`src/rtl/fila_pkg.sv`:
```
// Shared widths and state encoding for the byte queue and its consumer.
package fila_pkg;

  localparam int DATA_W     = 8;
  localparam int LEN_W      = 8;
  localparam int FILA_DEPTH = 8;

  typedef enum logic [1:0] {
    IDLE,
    REQ,
    CAPT,
    OUT
  } leitor_state_t;

endpackage

```
`src/rtl/leitor_fila.sv`:
```
// Queue consumer: pulses dequeue, captures the head byte, offers it on a valid/ready
// port, then waits for the queue occupancy to settle before the next request.
module leitor_fila
  import fila_pkg::*;
#(
  parameter int DATA_W_P      = DATA_W,
  parameter int LEN_W_P       = LEN_W,
  parameter int SETTLE_CYCLES = 2
) (
  input  logic                clk_10KHz,
  input  logic                reset,
  input  logic                enable,
  input  logic [LEN_W_P-1:0]  len_in,
  input  logic [DATA_W_P-1:0] data_in,
  output logic                dequeue_out,
  output logic [DATA_W_P-1:0] out_data,
  output logic                out_valid,
  input  logic                out_ready,
  output logic [LEN_W_P-1:0]  consumed_count,
  output logic                busy
);

  localparam logic [2:0] SETTLE_INIT = 3'(SETTLE_CYCLES);

  leitor_state_t       state_q, state_d;
  logic [2:0]          settle_q, settle_d;
  logic [DATA_W_P-1:0] data_q, data_d;
  logic [LEN_W_P-1:0]  count_q, count_d;

  // NOTE: every variable gets its hold value before the case so no path leaves it
  // unassigned; a missing default here would infer a latch.
  always_comb begin
    state_d  = state_q;
    settle_d = (settle_q != 3'd0) ? settle_q - 3'd1 : settle_q;
    data_d   = data_q;
    count_d  = count_q;
    unique case (state_q)
      IDLE: begin
        // Settle delay lets the queue's occupancy catch up after the last pop.
        if (enable && (len_in != '0) && (settle_q == 3'd0)) state_d = REQ;
      end
      REQ:  state_d = CAPT;
      CAPT: begin
        data_d   = data_in;
        settle_d = SETTLE_INIT;
        state_d  = OUT;
      end
      OUT: begin
        if (out_ready) begin
          count_d = count_q + LEN_W_P'(1);
          state_d = IDLE;
        end
      end
      default: state_d = IDLE;
    endcase
  end

  // NOTE: state registers use non-blocking assignments so every flop samples the
  // pre-edge values regardless of process evaluation order.
  always_ff @(posedge clk_10KHz or posedge reset) begin
    if (reset) begin
      state_q  <= IDLE;
      settle_q <= 3'd0;
      data_q   <= '0;
      count_q  <= '0;
    end else begin
      state_q  <= state_d;
      settle_q <= settle_d;
      data_q   <= data_d;
      count_q  <= count_d;
    end
  end

  // Moore outputs decoded from the state register, so reset clears them at once.
  assign dequeue_out    = (state_q == REQ);
  assign out_valid      = (state_q == OUT);
  assign out_data       = data_q;
  assign consumed_count = count_q;
  assign busy           = (state_q != IDLE) || (settle_q != 3'd0);

endmodule

```
`config.mk`:
```
export PLATFORM = ihp-sg13g2
export DESIGN_NAME = leitor_fila
export DESIGN_NICKNAME = d
export VERILOG_FILES = /design/src/rtl/fila_pkg.sv /design/src/rtl/leitor_fila.sv
export SDC_FILE = /design/constraint.sdc
export NUM_CORES = 1
export LEC_CHECK = 0
export ABC_AREA = 1
export BUFFER_PORTS_ARGS = -buffer_cell sg13g2_buf_2
export CAP_MARGIN = 20
export CORE_MARGIN = 22
export CORE_UTILIZATION = 25
export CTS_CLUSTER_DIAMETER = 50
export DETAILED_ROUTE_END_ITERATION = 10
export GPL_TIMING_DRIVEN = 0
export PLACE_DENSITY = 0.44
export RECOVER_POWER = 100
export SLEW_MARGIN = 20
export SYNTH_ARGS = -nofsm -noshare
export SYNTH_HDL_FRONTEND = slang
export SYNTH_SLANG_ARGS = --single-unit
```
`constraint.sdc`:
```
create_clock -name clk_10KHz -period 1.2 [get_ports clk_10KHz]
set_clock_uncertainty 0.2 [all_clocks]
set_input_delay 0.12 -clock clk_10KHz [delete_from_list [all_inputs] [get_ports clk_10KHz]]
set_output_delay 0.12 -clock clk_10KHz [all_outputs]
set_load 0.01 [all_outputs]
```
==> results of run 1 <==
layout make-up:
type | count | share of cell area (%)
plain buffers | 1 | 1.02
multi-input cells | 49 | 24.2
clock inverters | 3 | 0.709
flip-flops and latches | 21 | 44.6
inverters | 12 | 2.83
clock buffers | 5 | 3.15
repair buffers | 54 | 23.5
worst max-delay path, cell delays in order:
cell           delay [ns]
dlygate4sd3_1        0.35
buf_2                0.08
nand3_1              0.13
nor3_2               0.15
nand2_2              0.07
xnor2_1              0.09
metal layers:
metal	track usage, %	vias up	share of wire, %
Metal1	-	407	-
Metal2	7.43	310	53
Metal3	5.63	0	47
Metal4	0	0	0
Metal5	0	-	0
registers in the layout, summed over array words and instances, names as in the netlist:
signal          count
consumed_count      8
out_data            8
settle_q            3
state_q             2
synth_stat cells, drive strengths merged:
master / instances / area share [%]
xor2: 2 / 1.7
nor2b: 1 / 0.76
xnor2: 4 / 3.5
o21ai: 2 / 1.1
nor3: 3 / 2.1
nand3: 5 / 2.7
dfrbpq: 21 / 62
a21oi: 2 / 1.1
nand2: 11 / 5.4
nand2b: 2 / 1.1
inv: 12 / 3.9
mux2: 8 / 8.7
nor2: 6 / 3.0
buf: 1 / 1.4
nor4: 2 / 1.3
nand4: 1 / 0.65
worst max path at each step:
stage                                 start                            end
floorplan            state_q[1]$_DFFE_PP0P_        out_data[0]$_DFFE_PP0P_
finish                            out_ready  consumed_count[3]$_DFFE_PP0P_
global route        settle_q[0]$_DFFE_PP0P_                           busy
global placement                      reset  consumed_count[3]$_DFFE_PP0P_
CTS                  state_q[1]$_DFFE_PP0P_        out_data[0]$_DFFE_PP0P_
detailed placement   state_q[1]$_DFFE_PP0P_        out_data[6]$_DFFE_PP0P_
repair_timing:
item / 4_1_cts / 5_1_grt
gates cloned: 0 / 0
gates resized for setup: 1 / 2
setup endpoints to repair: 6 / 6
hold endpoints to repair: 10 / 0
hold buffers: 12 / 0
cells by family after synthesis:
logic type | count (synthesis) | share of synthesized area [%]
xor gates and xnor gates | 6 | 5.21
muxes | 8 | 8.69
DFF | 21 | 61.6
buffers and inverters | 13 | 5.32
AOI/OAI and AO/OA | 4 | 2.17
and+or+nand+nor | 31 | 17.0
through the flow:
stage                     hold slack [ns]  setup TNS (ns)  cells
after global routing               0.0266               0    145
after floorplan                    0.0491               0     83
after global placement             0.0607               0    121
after detailed placement           0.0650          -0.260    125
after CTS                        0.000890               0    145
final                             0.00472               0    145
power groups by stage:
stage / Combinational (W) / Sequential, W / Clock (W)
floorplan: 0.000390 / 0.00150 / 0
global placement: 0.000719 / 0.00147 / 0
detailed placement: 0.000734 / 0.00148 / 0
CTS: 0.000766 / 0.00147 / 0.000330
global route: 0.000794 / 0.00149 / 0.000352
finish: 0.000696 / 0.00146 / 0.000314
==> results.md, run 1 <==
- Outcome: completed
- Critical Path AT: 1.00 ns
- Clock sink count: 21
- Wirelength, routed: 3.45 mm
- Mapped Nets: 103
- Initial Utilization: 25.8%
- Required @ worst endpoint: 1.07 ns
- Crit path capture type: flip-flop
- CP max FO: 3
- Worst Hold Path EP: state_q[0]$_DFFE_PP0P_
- Max-fanout violation count: 0
- Lkg Pwr: 271 nW
- Worst skew pair latency: 0.19 ns
- H-tree Lvls: 2
- # setup viols final: 0
- Final nets: 164
- PortBufs: 38
- Vias in the first global route: 875
- # Taps: 0
- Mapped Avg Cell Area: 20.1 um2
- Synth Cell Area: 0.00167 mm2
- First-pass GRT wire length: 5.41 mm
- Routed wl Metal4: 0 um
- Psw: 0.000605 W
- Count of different cell masters after synthesis: 19
- Fill cell count: 438
- Seq pwr share: 59.1%
- Seq/Total Area, Yosys: 61.6%
- Metal3 WL: 1.63 mm
- Multi-input gate area: 557 um2
- Comb pwr share: 28.2%
- Tcrit/Tclk final: 93.8%
- Crit path time final: 1.13 ns
- Share of cells above drive strength 1: 24.8%
- Power Internal: 0.00187 W
- Final total power: 0.00247 W
- Initial antenna violation count: 0
- Drt pass-1 iters: 2
- Cell Rows: 21
- Worst reg-to-reg path cell count: 5
- DP Wirelength: 2.78 mm
- Final hold vios: 0
- Yosys warns: 1
- RSZ-0062 raised after global routing: no
- CTS root buf: buf_4
- CTS Buffer Depth: 2
- DRT iter0 DRCs: 13
- Worst-Margin Slew: 0.226 ns
- Io pins: 39
- Reg-to-reg critical path startpoint: state_q[1]$_DFFE_PP0P_
- Metal2 WL: 1.82 mm
- Final Core Density: 35.6%
- Die ar.: 0.0158 mm2
- WHS Path Cells: 5
- Post-CTS Repair Setup Buffers: 0
- Maximum VDD drop: 0.00456 V
- Commonest non-fill, non-tap cell in the layout: buf_2
- Routed length per instance: 23.8 um
- Final Wtd Congestion: 0.562
- Die span in x: 126 um
- R2R setup slack: 0.11 ns
- Maxcap violations: 0
- Synth Register Bits: 21
- Clock network fraction of total power: 12.7%
- DRC: 0
- Hold wc startpoint: len_in[0]
- Detail Route Antenna Nets: 0
- Final setup margin: 0.0741 ns
- Antenna Cells: 0
- Mapped Cells: 83
- Die height: 126 um
- Gr ovfl total: 0
- Slew HR: 91.0%
- GRT Util Overall: 3.21%
- Largest net degree at the start of global routing: 9
- Critical R2R Capture: out_data[2]$_DFFE_PP0P_
- Sw frac: 24.5%
- Hold WC Path Type: in -> reg
- Via count: 717
- Pwr dens: 1070 mW/mm2
- Critical path class: in -> reg
- Area grow syn2layout: 37.9%
- CTS tree: built
- CP Launch Type: input port
- TritonCTS Buffers: 5
- Fmax: 888 MHz
- Pre-CTS WS: -0.0537 ns
- Clock transition at the registers of the reported paths: 0.04 ns
- Most frequent cells in the layout: buf_2 (22), dfrbpq_1 (21), buf_1 (20)
- Slew Limit Fails: 0
- Core region area: 0.00648 mm2
- Final Cell Area: 0.00230 mm2
- Placed inst area: 0.00204 mm2
- Vias per inst: 4.94
- Register Area: 0.00103 mm2
(Power assumes the default switching activity.)
==> inputs of run 2 (changes only) <==
--- a/config.mk
+++ b/config.mk
@@ -5,7 +5,6 @@
 export SDC_FILE = /design/constraint.sdc
 export NUM_CORES = 1
 export LEC_CHECK = 0
-export ABC_AREA = 1
 export BUFFER_PORTS_ARGS = -buffer_cell sg13g2_buf_2
 export CAP_MARGIN = 20
 export CORE_MARGIN = 22
==> run 2 against run 1 <==
Clock-buffer cell count did not move. Sequential share of layout area rose by 0.57 points. Sequential power barely moved. Fmax fell by 1.4%. Cell count fell by 5.5%. Critical path depth did not move. Worst hold slack improved by 0.0059 ns. Synthesized cell count fell by 12%. Register-to-register slack got worse by 0.04 ns. Via count fell by 6.8%. Core utilization rose by 0.40 points. Combinational power fell by 1%.
==> results.md, run 2 <==
- Synth area leaders: dfrbpq_1 (64%), mux2_1 (9.0%), xnor2_1 (5.4%), nand2_1 (3.2%), o21ai_1 (2.3%)
- Critical R2R Capture: out_data[2]$_DFFE_PP0P_
- Critical-path cell list: dlygate4sd3_1 -> buf_1 -> nand4_1 -> buf_4 -> nor3_2 -> xor2_1
- Setup TNS: 0 ns (unchanged)
- # setup viols final: 0 (unchanged)
- Crit path time final: 1.14 ns (+0.0158 ns)
- Antenna Cells: 0 (unchanged)
- Most frequent cells in the layout: buf_2 (22), buf_1 (22), dfrbpq_1 (21)
- Die ar.: 0.0154 mm2 (-2.6%)
- Max-fanout violation count: 0 (unchanged)
- Required @ worst endpoint: 1.06 ns (about the same)
- Synth Register Bits: 21 (unchanged)
- Vias in the first global route: 722 (-17%)
- Worst reg-to-reg path cell count: 5 (unchanged)
- Clock transition at the registers of the reported paths: 0.04 ns (about the same)
- Via count: 668 (-6.8%)
- Maxcap violations: 0 (unchanged)
- Clock sink count: 21 (unchanged)
- Critical Path AT: 1.01 ns (about the same)
- Largest net degree at the start of global routing: 9 (unchanged)
- DRT iter0 DRCs: 24 (+11)
- # Taps: 0 (unchanged)
- Final Cell Area: 0.00228 mm2 (-1.3%)
- CP Launch Type: input port
- Worst Hold Path EP: state_q[0]$_DFFE_PP0P_
- Critical path class: in -> reg
- Die span in x: 124 um (-1.3%)
- Mapped Cells: 73 (-12%)
- DP Wirelength: 2.64 mm (-5.0%)
- CTS tree: built
- RSZ-0062 raised after global routing: yes
- Vias per inst: 4.88 (-1.4%)
- Io pins: 39 (unchanged)
- Yosys warns: 1 (unchanged)
- Slew Limit Fails: 0 (unchanged)
- Die height: 124 um (-1.3%)
- Fmax: 876 MHz (-1.4%)
- Sw frac: 23.8% (-0.65 points)
- Worst skew pair latency: 0.19 ns (about the same)
- Placed inst area: 0.00200 mm2 (-2.2%)
- Share of cells above drive strength 1: 24.1% (-0.74 points)
- Wirelength, routed: 3.35 mm (-2.8%)
- Lkg Pwr: 264 nW (-2.4%)
- DRC: 0 (unchanged)
- Psw: 0.000585 W (-3.3%)
- Multi-input gate area: 575 um2 (+3.3%)
- Outcome: completed
- Final hold vios: 0 (unchanged)
- Final nets: 156 (-4.9%)
- Maximum VDD drop: 0.00519 V (+14%)
- Clock network fraction of total power: 12.9% (+0.2 points)
- Mapped Nets: 93 (-9.7%)
- Post-route non-filler standard cell count: 137 (-5.5%)
- CTS Buffer Depth: 2 (unchanged)
- Final Core Density: 36.0% (+0.40 points)
- Final setup margin: 0.0583 ns (-0.0158 ns)
- Initial antenna violation count: 0 (unchanged)
- Gr ovfl total: 0 (unchanged)
- Seq pwr share: 59.1% (about the same)
- Post-synth top area share: 64.1% (+2.6 points)
- R2R setup slack: 0.07 ns (-0.04 ns)
- GRT Util Overall: 3.10% (-0.12 points)
- Hold WC Path Type: in -> reg
- CP max stage delay: 0.34 ns (about the same)
- Cell Rows: 21 (unchanged)
- H-tree Lvls: 2 (unchanged)
- Area grow syn2layout: 41.9%
- Drt pass-1 iters: 2 (unchanged)
- Seq/Total Area, Yosys: 64.1% (+2.6 points)
- Initial Utilization: 25.4% (-0.44 points)
- First-pass GRT wire length: 4.99 mm (-7.9%)
- Count of different cell masters after synthesis: 17 (-2)
- Crit path capture type: flip-flop
- TritonCTS Buffers: 5 (unchanged)
- Post-synth top area cell: dfrbpq_1
- Comb pwr share: 28.0% (-0.2 points)
- Fill cell count: 416 (-5.0%)
- Tcrit/Tclk final: 95.1% (+1.3 points)
- Post-synth top flop: dfrbpq_1
- Worst-Margin Slew: 0.232 ns (+0.00586 ns)
- Slew HR: 90.7% (-0.23 points)
- PortBufs: 38 (unchanged)
- Detail Route Antenna Nets: 0 (unchanged)
- Routed length per instance: 24.5 um (+2.9%)
- Core region area: 0.00633 mm2 (-2.4%)
- CP max FO: 4 (+1)
- Commonest cells post-synth: dfrbpq_1 (21), mux2_1 (8), nand2_1 (7)
- Reg-to-reg critical path startpoint: state_q[0]$_DFFE_PP0P_
- Pwr dens: 1080 mW/mm2 (+0.58%)
- Synth Cell Area: 0.00160 mm2 (-4.0%)
- Final Wtd Congestion: 0.530 (-5.7%)
- Power Internal: 0.00187 W (+0.17%)
- Most common cell in the synthesized netlist: dfrbpq_1
- Register Area: 0.00103 mm2 (unchanged)
- Pre-CTS WS: -0.0867 ns (-0.0331 ns)
- CTS root buf: buf_4
- WHS Path Cells: 4 (-1)
- Worst path slowest cell: dlygate4sd3_1
- Inst Count DP: 118 (-5.6%)
- Hold wc startpoint: len_in[5]
- Mapped Avg Cell Area: 22.0 um2 (+9.1%)
[run 2: metrics by stage]
step / total power, W / hold WS [ns]
2_1_floorplan: 0.00183 / 0.0251
3_3_place_gp: 0.00212 / 0.0679
3_5_place_dp: 0.00215 / 0.0654
4_1_cts: 0.00251 / 0.00874
5_1_grt: 0.00260 / 0.0302
6_report: 0.00245 / 0.0107
[run 2: final cells by class]
type	count	share of cell area [%]
buffer	1	0.399
sequential	21	45.2
clock buffer	5	3.19
timing repair buffer	56	24.5
multi-input combinational	48	25.3
clock inverter	3	0.718
inverter	3	0.718
[run 2: power groups by stage]
stage	registers (W)	logic [W]	clock network, W
6_report	0.00145	0.000687	0.000317
5_1_grt	0.00148	0.000768	0.000356
4_1_cts	0.00146	0.000729	0.000327
3_5_place_dp	0.00147	0.000688	0
3_3_place_gp	0.00149	0.000631	0
2_1_floorplan	0.00150	0.000324	0
[run 2: per-layer routing]
layer	vias to the layer above	routed length, um	GRT usage [%]
Metal1	398	-	-
Metal2	270	1970	7.64
Metal3	0	1390	5.06
Metal4	0	0	0
Metal5	-	0	0
[run 2: kinds of logic (layout without fill, tap and decap cells)]
logic type	Yosys count	count (layout)	share of synthesized area, %
xor+xnor	8	8	7.24
compound gates	4	4	2.26
simple gates	28	28	15.7
flops	21	21	64.1
buf+inv	4	68	1.58
mux	8	8	9.05
[run 2: what timing repair did]
item,4_1_cts,5_1_grt
pin swaps,1,1
resized for setup,3,5
endpoints found under the hold margin,11,0
hold buffers,10,0
setup buffers,1,0
setup endpoints to repair,10,10
[run 2: critical path, delay by kind of cell]
| kind | cells | cell delay (ns) |
|---|---|---|
| XOR/XNOR | 1 | 0.12 |
| buffers and inverters | 3 | 0.55 |
| AND/OR/NAND/NOR | 2 | 0.20 |
[run 2: worst max path at each step]
stage / start / depth (start not counted) / endpoint
after global placement: state_q[0]$_DFFE_PP0P_ / 3 / consumed_count[7]$_DFFE_PP0P_
final: out_ready / 6 / consumed_count[6]$_DFFE_PP0P_
after floorplan: state_q[0]$_DFFE_PP0P_ / 3 / consumed_count[7]$_DFFE_PP0P_
after CTS: state_q[0]$_DFFE_PP0P_ / 5 / out_data[3]$_DFFE_PP0P_
after detailed placement: state_q[0]$_DFFE_PP0P_ / 5 / out_data[3]$_DFFE_PP0P_
after global routing: state_q[0]$_DFFE_PP0P_ / 5 / out_data[3]$_DFFE_PP0P_
